===== src/rtl/axi_rd_pkg.sv =====
// rtl/axi_rd_pkg.sv - shared widths, slot record and latency helper for the AR/R responder
// Purpose : common definitions imported by axi_read_responder.
// Contents: ID_W/SEQ_W/CNT_W/OLD_W widths, rd_slot_t slot record,
//           calc_latency() giving the fixed per-ID response delay.
package axi_rd_pkg;

   localparam int ID_W  = 4;
   localparam int SEQ_W = 8;
   localparam int CNT_W = 8;
   // Holds a count of older same-ID slots; DEPTH is at most 16 so 15 fits with margin.
   localparam int OLD_W = 5;

   typedef struct packed {
      logic             valid;
      logic [ID_W-1:0]  id;
      logic [SEQ_W-1:0] seq;
      logic [CNT_W-1:0] cnt;
      logic [OLD_W-1:0] older;
   } rd_slot_t;

   // Higher IDs answer faster: base + (15 - id) * step, clamped to the counter range.
   function automatic logic [CNT_W-1:0] calc_latency(input logic [ID_W-1:0] id,
                                                     input int lat_base,
                                                     input int lat_step);
      int lat;
      lat = lat_base + (((1 << ID_W) - 1) - int'(id)) * lat_step;
      if (lat > 255) lat = 255;
      return CNT_W'(lat);
   endfunction

endpackage


===== src/rtl/rd_slot_picker.sv =====
// rtl/rd_slot_picker.sv - combinational lowest-index-first selector
// Purpose : returns the lowest set position of a request vector.
// Ports   : i_req   [N-1:0]     request/eligible vector
//           o_idx   [IDX_W-1:0] index of lowest set bit (0 when none)
//           o_found             at least one bit set
module rd_slot_picker #(
   parameter int N     = 4,
   parameter int IDX_W = (N > 1) ? $clog2(N) : 1
) (
   input  logic [N-1:0]     i_req,
   output logic [IDX_W-1:0] o_idx,
   output logic             o_found
);

   // Scan downwards so the last hit written is the lowest index.
   always_comb begin
      o_idx   = '0;
      o_found = 1'b0;
      for (int i = N - 1; i >= 0; i--) begin
         if (i_req[i]) begin
            o_idx   = IDX_W'(i);
            o_found = 1'b1;
         end
      end
   end

endmodule


===== src/rtl/axi_read_responder.sv =====
// rtl/axi_read_responder.sv - out-of-order AR/R read target with per-ID latency
// Purpose : accepts read requests into DEPTH slots and returns one R beat per
//           request after a fixed per-ID delay, same-ID beats kept in issue order.
//           R data carries the 8-bit issue sequence number of the request.
// Ports   : clk, rst (async, active high)
//           s_arid_i, s_arvalid_i, s_arready_o          request channel
//           s_rdata_o, s_rid_o, s_rvalid_o, s_rready_i  response channel
module axi_read_responder
   import axi_rd_pkg::*;
#(
   parameter int DATA_WIDTH = 8,
   parameter int DEPTH      = 4,
   parameter int LAT_BASE   = 2,
   parameter int LAT_STEP   = 1
) (
   input  logic                  clk,
   input  logic                  rst,
   input  logic [ID_W-1:0]       s_arid_i,
   input  logic                  s_arvalid_i,
   output logic                  s_arready_o,
   output logic [DATA_WIDTH-1:0] s_rdata_o,
   output logic [ID_W-1:0]       s_rid_o,
   output logic                  s_rvalid_o,
   input  logic                  s_rready_i
);

   localparam int IDX_W = $clog2(DEPTH);

   rd_slot_t              r_slot [DEPTH];
   logic [SEQ_W-1:0]      r_seq;
   logic                  r_rvalid;
   logic [ID_W-1:0]       r_rid;
   logic [DATA_WIDTH-1:0] r_rdata;

   logic [DEPTH-1:0]      w_valid;
   logic [DEPTH-1:0]      w_elig;
   logic [IDX_W-1:0]      w_alloc_idx;
   logic [IDX_W-1:0]      w_issue_idx;
   logic                  w_alloc_found;
   logic                  w_issue_found;
   logic                  w_ar_fire;
   logic                  w_load_en;
   logic                  w_issue;
   logic [ID_W-1:0]       w_issue_id;
   logic [OLD_W-1:0]      w_new_older;

   always_comb begin
      w_valid = '0;
      w_elig  = '0;
      for (int k = 0; k < DEPTH; k++) begin
         w_valid[k] = r_slot[k].valid;
         // A slot leaves only when its delay has elapsed and no older same-ID slot remains.
         w_elig[k]  = r_slot[k].valid && (r_slot[k].cnt == '0) && (r_slot[k].older == '0);
      end
   end

   rd_slot_picker #(.N(DEPTH), .IDX_W(IDX_W)) u_alloc (
      .i_req   (~w_valid),
      .o_idx   (w_alloc_idx),
      .o_found (w_alloc_found)
   );

   rd_slot_picker #(.N(DEPTH), .IDX_W(IDX_W)) u_issue (
      .i_req   (w_elig),
      .o_idx   (w_issue_idx),
      .o_found (w_issue_found)
   );

   // Occupancy is the registered valid vector, so a slot freed this cycle is reused next cycle.
   assign s_arready_o = !rst && w_alloc_found;
   assign w_ar_fire   = s_arvalid_i && s_arready_o;
   assign w_load_en   = !r_rvalid || s_rready_i;
   assign w_issue     = w_load_en && w_issue_found;
   assign w_issue_id  = r_slot[w_issue_idx].id;

   // Older count for a new entry ignores a same-ID slot that is leaving this same cycle.
   always_comb begin
      w_new_older = '0;
      for (int k = 0; k < DEPTH; k++) begin
         if (r_slot[k].valid && (r_slot[k].id == s_arid_i) &&
             !(w_issue && (IDX_W'(k) == w_issue_idx)))
            w_new_older = w_new_older + OLD_W'(1);
      end
   end

   always_ff @(posedge clk or posedge rst) begin
      if (rst) begin
         for (int k = 0; k < DEPTH; k++) r_slot[k] <= '0;
         r_seq    <= '0;
         r_rvalid <= 1'b0;
         r_rid    <= '0;
         r_rdata  <= '0;
      end else begin
         for (int k = 0; k < DEPTH; k++) begin
            if (r_slot[k].valid) begin
               if (r_slot[k].cnt != '0) r_slot[k].cnt <= r_slot[k].cnt - CNT_W'(1);
               if (w_issue && (r_slot[k].id == w_issue_id) && (IDX_W'(k) != w_issue_idx) &&
                   (r_slot[k].older != '0))
                  r_slot[k].older <= r_slot[k].older - OLD_W'(1);
            end
         end

         if (w_issue) begin
            r_slot[w_issue_idx].valid <= 1'b0;
            r_rvalid <= 1'b1;
            r_rid    <= w_issue_id;
            r_rdata  <= DATA_WIDTH'(r_slot[w_issue_idx].seq);
         end else if (w_load_en) begin
            r_rvalid <= 1'b0;
         end

         if (w_ar_fire) begin
            r_slot[w_alloc_idx].valid <= 1'b1;
            r_slot[w_alloc_idx].id    <= s_arid_i;
            r_slot[w_alloc_idx].seq   <= r_seq;
            r_slot[w_alloc_idx].cnt   <= calc_latency(s_arid_i, LAT_BASE, LAT_STEP);
            r_slot[w_alloc_idx].older <= w_new_older;
            r_seq <= r_seq + SEQ_W'(1);
         end
      end
   end

   assign s_rvalid_o = r_rvalid;
   assign s_rid_o    = r_rid;
   assign s_rdata_o  = r_rdata;

endmodule


===== config.mk =====
export PLATFORM = ihp-sg13g2
export DESIGN_NAME = axi_read_responder
export DESIGN_NICKNAME = d
export VERILOG_FILES = /design/src/rtl/axi_rd_pkg.sv /design/src/rtl/rd_slot_picker.sv /design/src/rtl/axi_read_responder.sv
export SDC_FILE = /design/constraint.sdc
export NUM_CORES = 1
export LEC_CHECK = 0
export BUFFER_PORTS_ARGS = -buffer_cell sg13g2_buf_2
export CORE_MARGIN = 25
export CORE_UTILIZATION = 35
export DETAILED_ROUTE_END_ITERATION = 7
export PLACE_DENSITY = 0.57
export SLEW_MARGIN = 20
export SYNTH_ARGS = -nofsm -noshare
export SYNTH_HDL_FRONTEND = slang
export SYNTH_SLANG_ARGS = --single-unit

===== constraint.sdc =====
create_clock -name clk -period 9.75 [get_ports clk]
set_clock_uncertainty 0.15 [all_clocks]
set_input_delay 1.4625 -clock clk [delete_from_list [all_inputs] [get_ports clk]]
set_output_delay 1.4625 -clock clk [all_outputs]
set_load 0.005 [all_outputs]

===== ihp-sg13g2_excerpts/config.mk =====
# From ihp-sg13g2/config.mk (excerpt)
# A value set with ?= is a default, which the design's own settings replace.
export DONT_USE_CELLS += \
sg13g2_lgcp_1 \
sg13g2_sighold \
sg13g2_slgcp_1 \
sg13g2_dfrbp_2
export MIN_ROUTING_LAYER    ?= Metal2
export MAX_ROUTING_LAYER    ?= Metal5

===== ihp-sg13g2_excerpts/tech.lef =====
# From ihp-sg13g2/lef/sg13g2_tech.lef (excerpt)
LAYER Metal2
  TYPE ROUTING ;
  DIRECTION VERTICAL ;
  PITCH 0.48 ;
  WIDTH 0.20 ;
END Metal2
LAYER Metal3
  TYPE ROUTING ;
  DIRECTION HORIZONTAL ;
  PITCH 0.42 ;
  WIDTH 0.20 ;
END Metal3
LAYER Metal4
  TYPE ROUTING ;
  DIRECTION VERTICAL ;
  PITCH 0.48 ;
  WIDTH 0.20 ;
END Metal4
LAYER Metal5
  TYPE ROUTING ;
  DIRECTION HORIZONTAL ;
  PITCH 0.42 ;
  WIDTH 0.20 ;
END Metal5
# From ihp-sg13g2/lef/sg13g2_stdcell.lef (excerpt)
SITE CoreSite
  CLASS CORE ;
  SIZE 0.48 BY 3.78 ;
END CoreSite

===== ihp-sg13g2_excerpts/setRC.tcl =====
# From ihp-sg13g2/setRC.tcl (excerpt)
# kohm/um and pF/um, for estimates until the routed wires are extracted.
set_layer_rc -layer Metal2 -resistance 2.53519E-03 -capacitance 1.69121E-04
set_layer_rc -layer Metal3 -resistance 1.54329E-03 -capacitance 1.82832E-04
set_layer_rc -layer Metal4 -resistance 6.31424E-04 -capacitance 1.66454E-04
set_layer_rc -layer Metal5 -resistance 6.84051E-04 -capacitance 8.57431E-05
set_wire_rc -signal -resistance 2.07259E-03 -capacitance 1.73072E-04
set_wire_rc -clock -resistance 2.48603E-03 -capacitance 1.44812E-04

===== ihp-sg13g2_excerpts/cells.lib =====
/* An excerpt, not the whole library; the values are those that the flow read. Cells: for some kinds
   of gate, the type with the most total area after synthesis of the first run. It also covers part
   of the worst setup path after synthesis of the first run. Some of that path's arcs have their
   delay table, in full. Other cells, attributes and tables are omitted. */
/* ihp-sg13g2/lib/sg13g2_stdcell_typ_1p20V_25C.lib */
library (sg13g2_stdcell_typ_1p20V_25C) {
  delay_model : table_lookup;
  capacitive_load_unit (1,pf);
  leakage_power_unit : "1pW";
  time_unit : "1ns";
  voltage_unit : "1V";
  input_threshold_pct_fall : 50;
  input_threshold_pct_rise : 50;
  nom_temperature : 25;
  nom_voltage : 1.2;
  output_threshold_pct_fall : 50;
  output_threshold_pct_rise : 50;
  slew_lower_threshold_pct_fall : 20;
  slew_lower_threshold_pct_rise : 20;
  slew_upper_threshold_pct_fall : 80;
  slew_upper_threshold_pct_rise : 80;
  operating_conditions (sg13g2_stdcell_typ_1p20V_25C) {
    process : 1;
    temperature : 25;
    voltage : 1.2;
  }
  lu_table_template (TIMING_DELAY_7x7ds1) {
    variable_1 : input_net_transition;
    variable_2 : total_output_net_capacitance;
  }
  cell (sg13g2_a21oi_1) {
    area : 9.072;
    cell_leakage_power : 114.477;
    pin (Y) {
      direction : "output";
      function : "!((A1*A2)+B1)";
    }
    pin (A1) {
      direction : "input";
      capacitance : 0.00301392;
    }
    pin (A2) {
      direction : "input";
      capacitance : 0.00304949;
    }
    pin (B1) {
      direction : "input";
      capacitance : 0.00287829;
    }
  }
  cell (sg13g2_and2_1) {
    area : 9.072;
    pin (X) {
      direction : "output";
      function : "(A*B)";
      timing () {
        related_pin : "A";
        timing_sense : positive_unate;
        timing_type : combinational;
        cell_rise (TIMING_DELAY_7x7ds1) {
          index_1 ("0.0186, 0.0966, 0.174, 0.3294, 0.6408, 1.263, 2.5074");
          index_2 ("0.001, 0.0234, 0.039, 0.0648, 0.108, 0.18, 0.3");
          values ( \
            "0.0662975, 0.135082, 0.178785, 0.250414, 0.370133, 0.569514, 0.901405", \
            "0.0984872, 0.168245, 0.211872, 0.283658, 0.403311, 0.603293, 0.934841", \
            "0.119611, 0.190195, 0.234048, 0.305842, 0.425474, 0.624939, 0.957404", \
            "0.149466, 0.222967, 0.266575, 0.337999, 0.457728, 0.657588, 0.989787", \
            "0.189275, 0.270038, 0.31354, 0.384691, 0.503639, 0.703789, 1.03538", \
            "0.24278, 0.336912, 0.380839, 0.4522, 0.570777, 0.769751, 1.10164", \
            "0.314294, 0.430414, 0.478318, 0.550556, 0.670703, 0.870141, 1.2022" \
          );
        }
      }
    }
    pin (A) {
      direction : "input";
      capacitance : 0.00254256;
    }
    pin (B) {
      direction : "input";
      capacitance : 0.00253612;
    }
  }
  cell (sg13g2_dfrbpq_1) {
    area : 48.9888;
    cell_leakage_power : 510.516;
    pin (Q) {
      direction : "output";
      function : "IQ";
    }
    pin (CLK) {
      direction : "input";
      capacitance : 0.00276968;
    }
    pin (D) {
      direction : "input";
      capacitance : 0.00141962;
    }
    pin (RESET_B) {
      direction : "input";
      capacitance : 0.00508666;
    }
    ff (IQ,IQN) {
      clear : "RESET_B'";
      clocked_on : "CLK";
      next_state : "D";
    }
  }
  cell (sg13g2_inv_1) {
    area : 5.4432;
    pin (Y) {
      direction : "output";
      function : "!(A)";
      timing () {
        related_pin : "A";
        timing_sense : negative_unate;
        timing_type : combinational;
        cell_rise (TIMING_DELAY_7x7ds1) {
          index_1 ("0.0186, 0.0966, 0.174, 0.3294, 0.6408, 1.263, 2.5074");
          index_2 ("0.001, 0.0234, 0.039, 0.0648, 0.108, 0.18, 0.3");
          values ( \
            "0.0205647, 0.0848969, 0.128137, 0.199515, 0.318905, 0.518173, 0.849492", \
            "0.0398334, 0.127379, 0.172342, 0.243951, 0.363448, 0.563548, 0.894211", \
            "0.0494593, 0.16103, 0.211237, 0.285953, 0.405855, 0.604919, 0.93662", \
            "0.06145, 0.213087, 0.276414, 0.363301, 0.491278, 0.693125, 1.02497", \
            "0.0755205, 0.288689, 0.374069, 0.487653, 0.64212, 0.86334, 1.20383", \
            "0.0904964, 0.386189, 0.508826, 0.663145, 0.869187, 1.1435, 1.52963", \
            "0.103076, 0.507299, 0.680755, 0.904929, 1.19043, 1.56201, 2.05537" \
          );
        }
      }
    }
    pin (A) {
      direction : "input";
      capacitance : 0.00286745;
    }
  }
  cell (sg13g2_mux2_1) {
    area : 18.144;
    cell_leakage_power : 246.339;
    pin (X) {
      direction : "output";
      function : "(!S*A0)+(S*A1)";
    }
    pin (A0) {
      direction : "input";
      capacitance : 0.00278055;
    }
    pin (A1) {
      direction : "input";
      capacitance : 0.00288461;
    }
    pin (S) {
      direction : "input";
      capacitance : 0.00505031;
    }
  }
  cell (sg13g2_nand2_1) {
    area : 7.2576;
    cell_leakage_power : 81.2456;
    pin (Y) {
      direction : "output";
      function : "!(A*B)";
    }
    pin (A) {
      direction : "input";
      capacitance : 0.00288593;
    }
    pin (B) {
      direction : "input";
      capacitance : 0.00297812;
    }
  }
  cell (sg13g2_o21ai_1) {
    area : 9.072;
    cell_leakage_power : 126.64;
    pin (Y) {
      direction : "output";
      function : "!((A1+A2)*B1)";
    }
    pin (A1) {
      direction : "input";
      capacitance : 0.00337155;
    }
    pin (A2) {
      direction : "input";
      capacitance : 0.0033406;
    }
    pin (B1) {
      direction : "input";
      capacitance : 0.00320963;
    }
  }
}

* Use of the excerpt's cells after synthesis of the first run
** Cells by type
- dfrbpq_1 :: count 125, total area 6123.6 um^2
- mux2_1 :: count 48, total area 870.9 um^2
- o21ai_1 :: count 62, total area 562.5 um^2
- nand2_1 :: count 69, total area 500.8 um^2
- a21oi_1 :: count 40, total area 362.9 um^2
- and2_1 :: count 23, total area 208.7 um^2
- inv_1 :: count 35, total area 190.5 um^2
- other types (32) :: count 373, total area 4103.5 um^2
- total :: count 775, total area 12923.3 um^2

* Cell delays on the worst setup path before layout of the first run
Ideal clock, no wire load.
** Launch
- Kind :: input-to-output
- Arrival at the input port :: 1.4625 ns
** Arc by arc
- inv_1 :: arc A->Y, transitions fall->rise, slew at the input 0.0000 ns, output load 0.6425 pF, arc delay 1.7850 ns
- and2_1 :: arc A->X, transitions rise->rise, slew at the input 2.5880 ns, output load 0.0050 pF, arc delay 0.3399 ns
** At the end point
- Data arrival time :: 3.5874 ns
- Data required time :: 8.1375 ns
- Setup slack :: 4.5500 ns

==> results of run 1 <==
## critical path, cell delays in order
cell    delay, ns
buf_2        0.06
inv_1        0.08
and2_1       0.10
buf_2        0.07
## cells in the mapped netlist (5+ instances only)
| cell type | count | area share [%] |
|---|---|---|
| buf_1 | 47 | 2.6 |
| and3_1 | 9 | 0.88 |
| and2_1 | 23 | 1.6 |
| a21o_1 | 23 | 2.3 |
| nor3_1 | 27 | 1.9 |
| buf_4 | 6 | 0.67 |
| nor2b_1 | 12 | 0.84 |
| a21oi_1 | 40 | 2.8 |
| nand3_1 | 27 | 1.9 |
| nor2_1 | 37 | 2.1 |
| buf_8 | 6 | 1.1 |
| mux2_1 | 48 | 6.7 |
| xnor2_1 | 17 | 1.9 |
| buf_2 | 5 | 0.35 |
| inv_1 | 35 | 1.5 |
| nor4_1 | 18 | 1.5 |
| a22oi_1 | 18 | 1.5 |
| nand4_1 | 13 | 1.1 |
| a221oi_1 | 17 | 1.9 |
| or2_1 | 15 | 1.1 |
| nand3b_1 | 8 | 0.79 |
| nand2b_1 | 12 | 0.84 |
| xor2_1 | 21 | 2.4 |
| or4_1 | 6 | 0.67 |
| nand2_1 | 69 | 3.9 |
| dfrbpq_1 | 125 | 47 |
| and4_1 | 5 | 0.56 |
| o21ai_1 | 62 | 4.4 |
## flip-flops by register name, indices dropped and copies added, names as in the netlist
register and flops:
s_rvalid_o 1, s_rid_o 4, s_rdata_o 8, r_slot 104, r_seq 8
## metrics by stage
step	cell area, sq um	cells	power (W)	setup slack (ns)
2_1_floorplan	12900	775	0.00153	4.55
5_1_grt	14400	835	0.00247	6.32
3_3_place_gp	12900	783	0.00166	6.35
3_5_place_dp	12900	783	0.00166	6.34
4_1_cts	14400	835	0.00235	6.34
6_report	14400	835	0.00235	6.35
## per-layer routing
metal / up-vias / wire, um / track usage, %
Metal3: 111 / 11600 / 9.87
Metal2: 2706 / 13300 / 14.8
Metal1: 2939 / - / -
Metal5: - / 0 / 0
Metal4: 0 / 925 / 0.163
## logic make-up (layout without fill, tap and decap cells)
| logic type | after synthesis | after routing | synth area share (%) |
|---|---|---|---|
| buf+inv | 99 | 159 | 6.23 |
| simple gates | 304 | 304 | 22.4 |
| compound gates | 160 | 160 | 12.8 |
| mux | 49 | 49 | 6.89 |
| flops | 125 | 125 | 47.4 |
| xor+xnor | 38 | 38 | 4.27 |
## worst max path at each step
stage          startpoint           to  slack (ns)  depth (start not counted)
2_1_floorplan         rst  s_arready_o        4.55                          2
3_3_place_gp          rst  s_arready_o        6.35                          4
6_report              rst  s_arready_o        6.35                          4
3_5_place_dp          rst  s_arready_o        6.34                          4
5_1_grt               rst  s_arready_o        6.32                          4
4_1_cts               rst  s_arready_o        6.34                          4
## where the power goes
part	switching, W	internal [W]
logic	0.000324	0.000259
registers	0.000118	0.000965
clock network	0.000194	0.000486
## cell type report
| class | instances | area, sq um |
|---|---|---|
| Inverter | 35 | 191 |
| Sequential cell | 125 | 6120 |
| Multi-Input combinational cell | 551 | 5990 |
| Clock inverter | 3 | 16.3 |
| Timing Repair Buffer | 72 | 561 |
| Clock buffer | 49 | 1500 |
| Fill cell | 2228 | 21800 |
==> impl_metrics.env, run 1 <==
export IMPL_status="finished with violations"
export IMPL_violations="fanout limit"
export IMPL_vdd_ir_drop_worst_v=0.00228
export IMPL_layout_drive_gt1_share_pct=10.9
export IMPL_first_global_vias=5967
export IMPL_ys_flop_type="dfrbpq_1"
export IMPL_hold_viol_final=0
export IMPL_worstPathMaxFanout=6
export IMPL_die_x_um=242
export IMPL_relSlewSlack_pct=77.4
export IMPL_syn_inst=775
export IMPL_cts_buffers=49
export IMPL_grt_max_degree=17
export IMPL_hold_start="s_rdata_o[2]$_DFFE_PP0P_"
export IMPL_viasPerCell=6.89
export IMPL_grt_pass1_wl_um=41000
export IMPL_rr_endpoint="r_slot[28]$_DFF_PP0_"
export IMPL_final_setup_viol_count=0
export IMPL_clock_sinks=125
export IMPL_power_leakage_nw=1450
export IMPL_gp_congestion=0.480
export IMPL_syn_area_sq_um=12900
export IMPL_coreArea_sq_um=36200
export IMPL_rrSetupSlack_ns=6.86
export IMPL_critical_path_class="primary input to output port"
export IMPL_avgRoutedWirePerCell_um=30.9
export IMPL_timing_final_crit_share_pct=34.8
export IMPL_layout_common_cells="125 x dfrbpq_1, 69 x nand2_1, 62 x o21ai_1"
export IMPL_yosysWarnings=1
export IMPL_fmax_ghz=0.294
export IMPL_drt_first_pass_iters=4
export IMPL_holdPathStages=2
export IMPL_cp_end_kind="output port"
export IMPL_arrival_ns=1.78
export IMPL_setup_tns_ns=0
export IMPL_layout_min_cycle_time_ns=3.40
export IMPL_final_util_pct=39.8
export IMPL_nNetsFinal=842
export IMPL_clock_root_buffer="buf_8"
export IMPL_syn_avg_cell_area_sq_um=16.7
export IMPL_antennaDiodeCount=0
export IMPL_drv_fanout=1
export IMPL_antenna_found_initial=0
export IMPL_place_hpwl_um=19200
export IMPL_rsz0062_at_grt="false"
export IMPL_die_h_um=242
export IMPL_maxCapViolations=0
export IMPL_area_growth_syn_to_layout_pct=11.3
export IMPL_hold_buffers=0
export IMPL_hold_path_class="register to register"
export IMPL_cts_setup_buffers=0
export IMPL_vias=5756
export IMPL_routed_wirelength_um=25800
export IMPL_drc=0
export IMPL_grt_util_all_layers_pct=6.08
export IMPL_reg2reg_from="r_slot[51]$_DFF_PP0_"
export IMPL_ff2ff_path_depth=10
export IMPL_cts_tree="done"
export IMPL_yosys_cell_types_count=39
export IMPL_seq_area_frac_synth_pct=47.4
export IMPL_io_buffer_count=21
export IMPL_overflow=0
export IMPL_ant_nets=0
export IMPL_cts_resized_gates=0
export IMPL_holdPathEnd="s_rdata_o[2]$_DFFE_PP0P_"
export IMPL_syn_nets=783
export IMPL_power_density_nw_per_um2=163
export IMPL_htreeDepth=5
export IMPL_ioPinCount=22
export IMPL_startpoint_type="primary input"
export IMPL_die_area_sq_um=58600
export IMPL_clk_path_buf_depth=3
export IMPL_clk_pin_slew_ns=0.02
export IMPL_rows=50
export IMPL_taps=0
export IMPL_finalMaxSlewViolations=0
export IMPL_clk_latency_ns=0.37
export IMPL_drt_iter0_markers=275
export IMPL_synth_ff_latch_count=125
export IMPL_required_ns=8.14
export IMPL_final_common_cell="dfrbpq_1"
export IMPL_start_util_pct=35.7
export IMPL_whs_ns=0.132
export IMPL_worstMarginPinSlew_ns=0.566
Power figures use the tool's default switching activity.
==> run 2: changes to the inputs <==
Clock period 9.75 ns to 3.2 ns, I/O delays scaled along.
==> run 2 against run 1 <==
Net effect: the flow still finishes with violations (fanout limit); cell count is 0.24% higher; via count fell by 0.69%; design area increased by 0.13%; utilization rose by 0.050 points; worst hold slack gained 0.00090 ns; sequential share of layout area down 0.054 points; largest power group unchanged.
==> impl_metrics.env, run 2 (synthesis results as in run 1) <==
export IMPL_critical_path_class="register to register"
export IMPL_overflow=0
export IMPL_clock_root_buffer="buf_8"
export IMPL_final_util_pct=39.8
export IMPL_max_flop_register="r_slot"
export IMPL_path_cells="or4_2, nor3_2, nand2_2, a221oi_1, nand3_1, nand2b_1, a221oi_1, nand3b_1, mux2_1"
export IMPL_vias=5716
export IMPL_layout_drive_gt1_share_pct=11.1
export IMPL_final_cells=837
export IMPL_relSlewSlack_pct=78.9
export IMPL_reg2reg_from="r_slot[78]$_DFF_PP0_"
export IMPL_largest_register_ff_count=104
export IMPL_seqPwrFrac_pct=46.2
export IMPL_clk_latency_ns=0.37
export IMPL_status="finished with violations"
export IMPL_grt_util_all_layers_pct=6.02
export IMPL_viasPerCell=6.83
export IMPL_cts_tree="done"
export IMPL_violations="fanout limit"
export IMPL_first_global_vias=5893
export IMPL_rows=50
export IMPL_crit_slowest_cell="a221oi_1"
export IMPL_gp_congestion=0.492
export IMPL_setup_tns_ns=0
export IMPL_area_growth_syn_to_layout_pct=11.5
export IMPL_drt_iter0_markers=406
export IMPL_power_density_nw_per_um2=496
export IMPL_cts_resized_gates=0
export IMPL_cp_end_kind="register"
export IMPL_switching_share_pct=27.0
export IMPL_netSwitchingPower_w=0.00192
export IMPL_hold_path_class="register to register"
export IMPL_vdd_ir_drop_worst_v=0.00618
export IMPL_clk_path_buf_depth=3
export IMPL_worstMarginPinSlew_ns=0.530
export IMPL_rr_endpoint="r_slot[28]$_DFF_PP0_"
export IMPL_start_util_pct=35.7
export IMPL_layout_common_cells="125 x dfrbpq_1, 69 x nand2_1, 62 x o21ai_1"
export IMPL_drv_fanout=1
export IMPL_antennaDiodeCount=0
export IMPL_required_ns=3.31
export IMPL_fmax_ghz=0.392
export IMPL_die_area_sq_um=58600
export IMPL_clockPowerShare_pct=29.1
export IMPL_path_common_cell="a221oi_1"
export IMPL_cts_buffers=49
export IMPL_rrSetupSlack_ns=0.65
export IMPL_power_leakage_nw=1450
export IMPL_hold_viol_final=0
export IMPL_crit_buf_inv=0
export IMPL_maxCapViolations=0
export IMPL_finalInstanceArea_sq_um=14400
export IMPL_clk_pin_slew_ns=0.02
export IMPL_grt_pass1_wl_um=40400
export IMPL_cts_setup_buffers=0
export IMPL_worstPathMaxFanout=6
export IMPL_hold_start="s_rdata_o[6]$_DFFE_PP0P_"
export IMPL_die_x_um=242
export IMPL_layout_min_cycle_time_ns=2.55
export IMPL_startpoint_type="register"
export IMPL_fill_cells=2205
export IMPL_die_h_um=242
export IMPL_finalMaxSlewViolations=0
export IMPL_drc=0
export IMPL_io_buffer_count=21
export IMPL_final_common_cell="dfrbpq_1"
export IMPL_hold_buffers=0
export IMPL_p_comb_share_pct=24.7
export IMPL_nNetsFinal=844
export IMPL_ioPinCount=22
export IMPL_arrival_ns=2.66
export IMPL_htreeDepth=5
export IMPL_power_total_w=0.00714
export IMPL_grt_max_degree=17
export IMPL_multiInputGateArea_sq_um=5990
export IMPL_ant_nets=0
export IMPL_max_stage_delay_ns=0.35
export IMPL_drt_first_pass_iters=4
export IMPL_place_hpwl_um=19300
export IMPL_taps=0
export IMPL_timing_final_crit_share_pct=79.8
export IMPL_crit_family="simple AND/OR/NAND/NOR gates"
export IMPL_place_area_sq_um=12900
export IMPL_avgRoutedWirePerCell_um=30.9
export IMPL_rsz0062_at_grt="false"
export IMPL_holdPathStages=2
export IMPL_clock_sinks=125
export IMPL_ff2ff_path_depth=9
export IMPL_seq_area_sq_um=6120
export IMPL_antenna_found_initial=0
export IMPL_coreArea_sq_um=36200
export IMPL_dpl_cell_count=785
export IMPL_holdPathEnd="s_rdata_o[6]$_DFFE_PP0P_"
export IMPL_final_setup_viol_count=0
export IMPL_intPower_w=0.00521
export IMPL_routed_wirelength_um=25900
-- run 2: cell types whose count changed in the layout (fill, tap and decap cells not counted), sizes merged --
cell	change
buf	+2
-- run 2: routing by layer --
metal	track usage, %	routed length [um]
Metal3	9.60	11500
Metal5	0.0711	48
Metal2	14.8	13600
Metal4	0.171	744
-- run 2: how the worst max path moves through the flow --
stage                    startpoint                 endpoint  slack [ns]  depth (start not counted)
4_1_cts        r_slot[51]$_DFF_PP0_     r_slot[28]$_DFF_PP0_        0.66                         10
5_1_grt        r_slot[51]$_DFF_PP0_     r_slot[28]$_DFF_PP0_        0.41                         10
3_3_place_gp   r_slot[78]$_DFF_PP0_     r_slot[28]$_DFF_PP0_        0.73                          9
6_report       r_slot[78]$_DFF_PP0_     r_slot[28]$_DFF_PP0_        0.65                          9
2_1_floorplan                   rst  r_slot[100]$_DFFE_PP0P_        0.78                          6
3_5_place_dp   r_slot[61]$_DFF_PP0_     r_slot[28]$_DFF_PP0_        0.71                         10
-- run 2: power by group through the flow --
stage | combinational [W] | clock (W) | sequential, W
3_3_place_gp | 0.00174 | 0 | 0.00332
2_1_floorplan | 0.00151 | 0 | 0.00315
3_5_place_dp | 0.00176 | 0 | 0.00332
6_report | 0.00176 | 0.00208 | 0.00330
4_1_cts | 0.00177 | 0.00209 | 0.00330
5_1_grt | 0.00198 | 0.00217 | 0.00336
-- run 2: worst reg2reg max path: cells and delay by family (launching register included) --
| family | cells | stage delay [ns] |
|---|---|---|
| AND/OR/NAND/NOR | 6 | 1.32 |
| multiplexers | 1 | 0.16 |
| flip-flops | 1 | 0.21 |
| AO/OA/AOI/OAI | 2 | 0.59 |
-- run 2: layout make-up --
type                            instances  share of cell area, %
Multi-Input combinational cell        551                   41.6
Sequential cell                       125                   42.5
Inverter                               35                   1.33
Clock buffer                           49                   10.4
Timing Repair Buffer                   74                   4.00
Clock inverter                          3                  0.113
-- run 2: through the flow --
step           setup WS (ns)  hold WS (ns)
2_1_floorplan          0.782         0.113
3_3_place_gp           0.733         0.120
3_5_place_dp           0.709         0.125
4_1_cts                0.659         0.135
5_1_grt                0.410         0.150
6_report               0.646         0.133
==> run 3: changes to the inputs <==
Settings changed: ABC_AREA set to 1.
Clock period 3.2 ns to 2.4 ns, I/O delays scaled along.
==> run 3 against run 2 <==
Net effect: the flow still finishes with violations (fanout limit); critical endpoint is now s_rid_o[1]$_DFFE_PP0P_; design area shrank 3.2%; utilization grew 2.1 points; critical path type unchanged; maximum frequency grew 10%; clock power grew 33%; count of clock-buffer cells in the layout is the same.
==> impl_metrics.env, run 3 <==
export IMPL_place_area_sq_um=12300
export IMPL_die_x_um=234
export IMPL_drv_fanout=1
export IMPL_vias=5608
export IMPL_die_area_sq_um=54700
export IMPL_maxCapViolations=0
export IMPL_area_growth_syn_to_layout_pct=17.8
export IMPL_rows=48
export IMPL_place_hpwl_um=17300
export IMPL_synth_common_cells="125 x dfrbpq_1, 107 x nand2_1, 102 x nor2_1"
export IMPL_power_total_w=0.00924
export IMPL_timing_final_crit_share_pct=96.6
export IMPL_overflow=0
export IMPL_final_setup_viol_count=0
export IMPL_worstMarginPinSlew_ns=0.490
export IMPL_worstPathMaxFanout=7
export IMPL_power_density_nw_per_um2=662
export IMPL_antennaDiodeCount=0
export IMPL_final_common_cell="dfrbpq_1"
export IMPL_avgRoutedWirePerCell_um=25.6
export IMPL_status="finished with violations"
export IMPL_muxShareOfSynthArea_pct=0.767
export IMPL_clk_latency_ns=0.37
export IMPL_synth_ff_latch_count=125
export IMPL_finalMaxSlewViolations=0
export IMPL_largest_register_ff_count=104
export IMPL_max_flop_register="r_slot"
export IMPL_startpoint_type="register"
export IMPL_synth_compound_area_share_pct=12.5
export IMPL_ioPinCount=22
export IMPL_finalInstanceArea_sq_um=13900
export IMPL_drc=0
export IMPL_clk_pin_slew_ns=0.02
export IMPL_cts_buffers=49
export IMPL_fmax_ghz=0.431
export IMPL_vdd_ir_drop_worst_v=0.0152
export IMPL_cts_tree="done"
export IMPL_grt_util_all_layers_pct=5.77
export IMPL_power_leakage_nw=1290
export IMPL_grt_pass1_wl_um=36000
export IMPL_synth_top_area_share_pct=51.7
export IMPL_routed_wirelength_um=23400
export IMPL_relSlewSlack_pct=80.5
export IMPL_rsz0062_at_grt="true"
export IMPL_first_global_vias=5554
export IMPL_layout_common_cells="125 x dfrbpq_1, 106 x nand2_1, 100 x nor2_1"
export IMPL_hold_viol_final=0
export IMPL_syn_area_sq_um=11800
export IMPL_yosysMostFrequentCell="dfrbpq_1"
export IMPL_drt_iter0_markers=197
export IMPL_multiInputGateArea_sq_um=4920
export IMPL_synth_xor_xnor_area_share_pct=5.27
export IMPL_start_util_pct=35.6
export IMPL_yosys_cell_types_count=30
export IMPL_syn_nets=794
export IMPL_yosysWarnings=1
export IMPL_coreArea_sq_um=33300
export IMPL_fill_cells=2032
export IMPL_gp_congestion=0.468
export IMPL_taps=0
export IMPL_required_ns=2.50
export IMPL_ys_flop_type="dfrbpq_1"
export IMPL_final_util_pct=41.9
export IMPL_clock_sinks=125
export IMPL_synthSimpleGateAreaFrac_pct=22.9
export IMPL_synth_largest_area_cell="dfrbpq_1"
export IMPL_syn_avg_cell_area_sq_um=15.1
export IMPL_clk_path_buf_depth=3
export IMPL_ant_nets=0
export IMPL_die_h_um=234
export IMPL_critical_path_class="register to register"
export IMPL_clock_root_buffer="buf_8"
export IMPL_grt_max_degree=17
export IMPL_layout_min_cycle_time_ns=2.32
export IMPL_syn_inst=786
export IMPL_synth_comb_area_leader="simple AND/OR/NAND/NOR gates"
export IMPL_seq_area_frac_synth_pct=51.7
export IMPL_viasPerCell=6.13
export IMPL_seq_area_sq_um=6120
export IMPL_io_buffer_count=21
export IMPL_violations="fanout limit"
export IMPL_drt_first_pass_iters=4
export IMPL_nNetsFinal=922
export IMPL_hold_path_class="primary input to register"
export IMPL_netlist_top_cells_area="dfrbpq_1 52%, nand2_1 6.6%, nor2_1 6.3%, a21oi_1 6.2%, o21ai_1 5.1%"
export IMPL_cp_end_kind="register"
export IMPL_arrival_ns=2.42
export IMPL_htreeDepth=5
export IMPL_antenna_found_initial=0
export IMPL_layout_drive_gt1_share_pct=12.1
run 3: cell count changes after synthesis, moves of 22 or more:
cell,previous run,this run
nor2_1,37,102
inv_1,35,86
mux2_1,48,5
a21oi_1,40,81
nand2_1,69,107
buf_1,47,21
and2_1,23,1
run 3: power by group:
group | switching (W) | total, W | internal, W
clock network | 0.000786 | 0.00276 | 0.00198
logic | 0.00127 | 0.00213 | 0.000862
registers | 0.000356 | 0.00434 | 0.00398
total | 0.00241 | 0.00924 | 0.00682
run 3: layer usage:
metal	wire length, um	track usage (%)
Metal2	11900	13.7
Metal4	760	0
Metal5	0	0
Metal3	10800	9.76
run 3: layout make-up:
class	count	share of cell area [%]
Clock buffer	49	10.8
Timing Repair Buffer	106	6.00
Inverter	94	3.92
Multi-Input combinational cell	538	35.3
Sequential cell	125	43.9
Clock inverter	3	0.117
run 3: what timing repair did:
item | 4_1_cts | 5_1_grt
gates resized for setup | 0 | 6
hold buffers | 0 | 0
setup buffers | 0 | 18
setup endpoints to repair | 0 | 16
run 3: critical path, stage by stage (launching register included):
cell and delay (ns):
dfrbpq_1 0.19, nor2_1 0.10, nand2_2 0.09, nor3_2 0.12
nand3_1 0.10, buf_4 0.11, nand3_1 0.10, buf_1 0.10
nor2b_1 0.03, nor2b_1 0.07, nand3_1 0.25, buf_1 0.13
buf_1 0.07, buf_1 0.07, buf_1 0.06, buf_1 0.07
buf_1 0.07, buf_1 0.07, buf_1 0.06, buf_1 0.07
mux2_1 0.11
run 3: path summary, 6_finish.rpt:
path	startpoint	to	slack [ns]	cells past startpoint
min in group asynchronous	rst	r_slot[40]$_DFFE_PP0P_	0.08	2
worst max-delay path	r_slot[84]$_DFF_PP0_	s_rid_o[1]$_DFFE_PP0P_	0.08	20
worst max register to register	r_slot[84]$_DFF_PP0_	s_rid_o[1]$_DFFE_PP0P_	0.08	20
max in group asynchronous	rst	r_slot[82]$_DFF_PP0_	0.99	6
worst min register to register	r_slot[30]$_DFF_PP0_	r_slot[30]$_DFF_PP0_	0.12	2
worst min-delay path	s_arid_i[2]	r_slot[101]$_DFFE_PP0P_	0.07	3
run 3: metrics by stage:
step / setup TNS, ns / cells / hold WS (ns) / setup WS (ns)
2_1_floorplan: 0 / 786 / 0.105 / 0.184
3_3_place_gp: 0 / 845 / 0.119 / 0.0726
3_5_place_dp: 0 / 845 / 0.122 / 0.0667
4_1_cts: 0 / 897 / 0.0282 / 0.0399
5_1_grt: -0.175 / 915 / 0.0389 / -0.0934
6_report: 0 / 915 / 0.0682 / 0.0822
run 3: logic make-up (layout without fill, tap and decap cells):
family	after synthesis	in the layout
AO/OA/AOI/OAI	160	160
XOR/XNOR	43	43
buffers and inverters	123	252
flip-flops	125	125
multiplexers	5	5
AND/OR/NAND/NOR	330	330
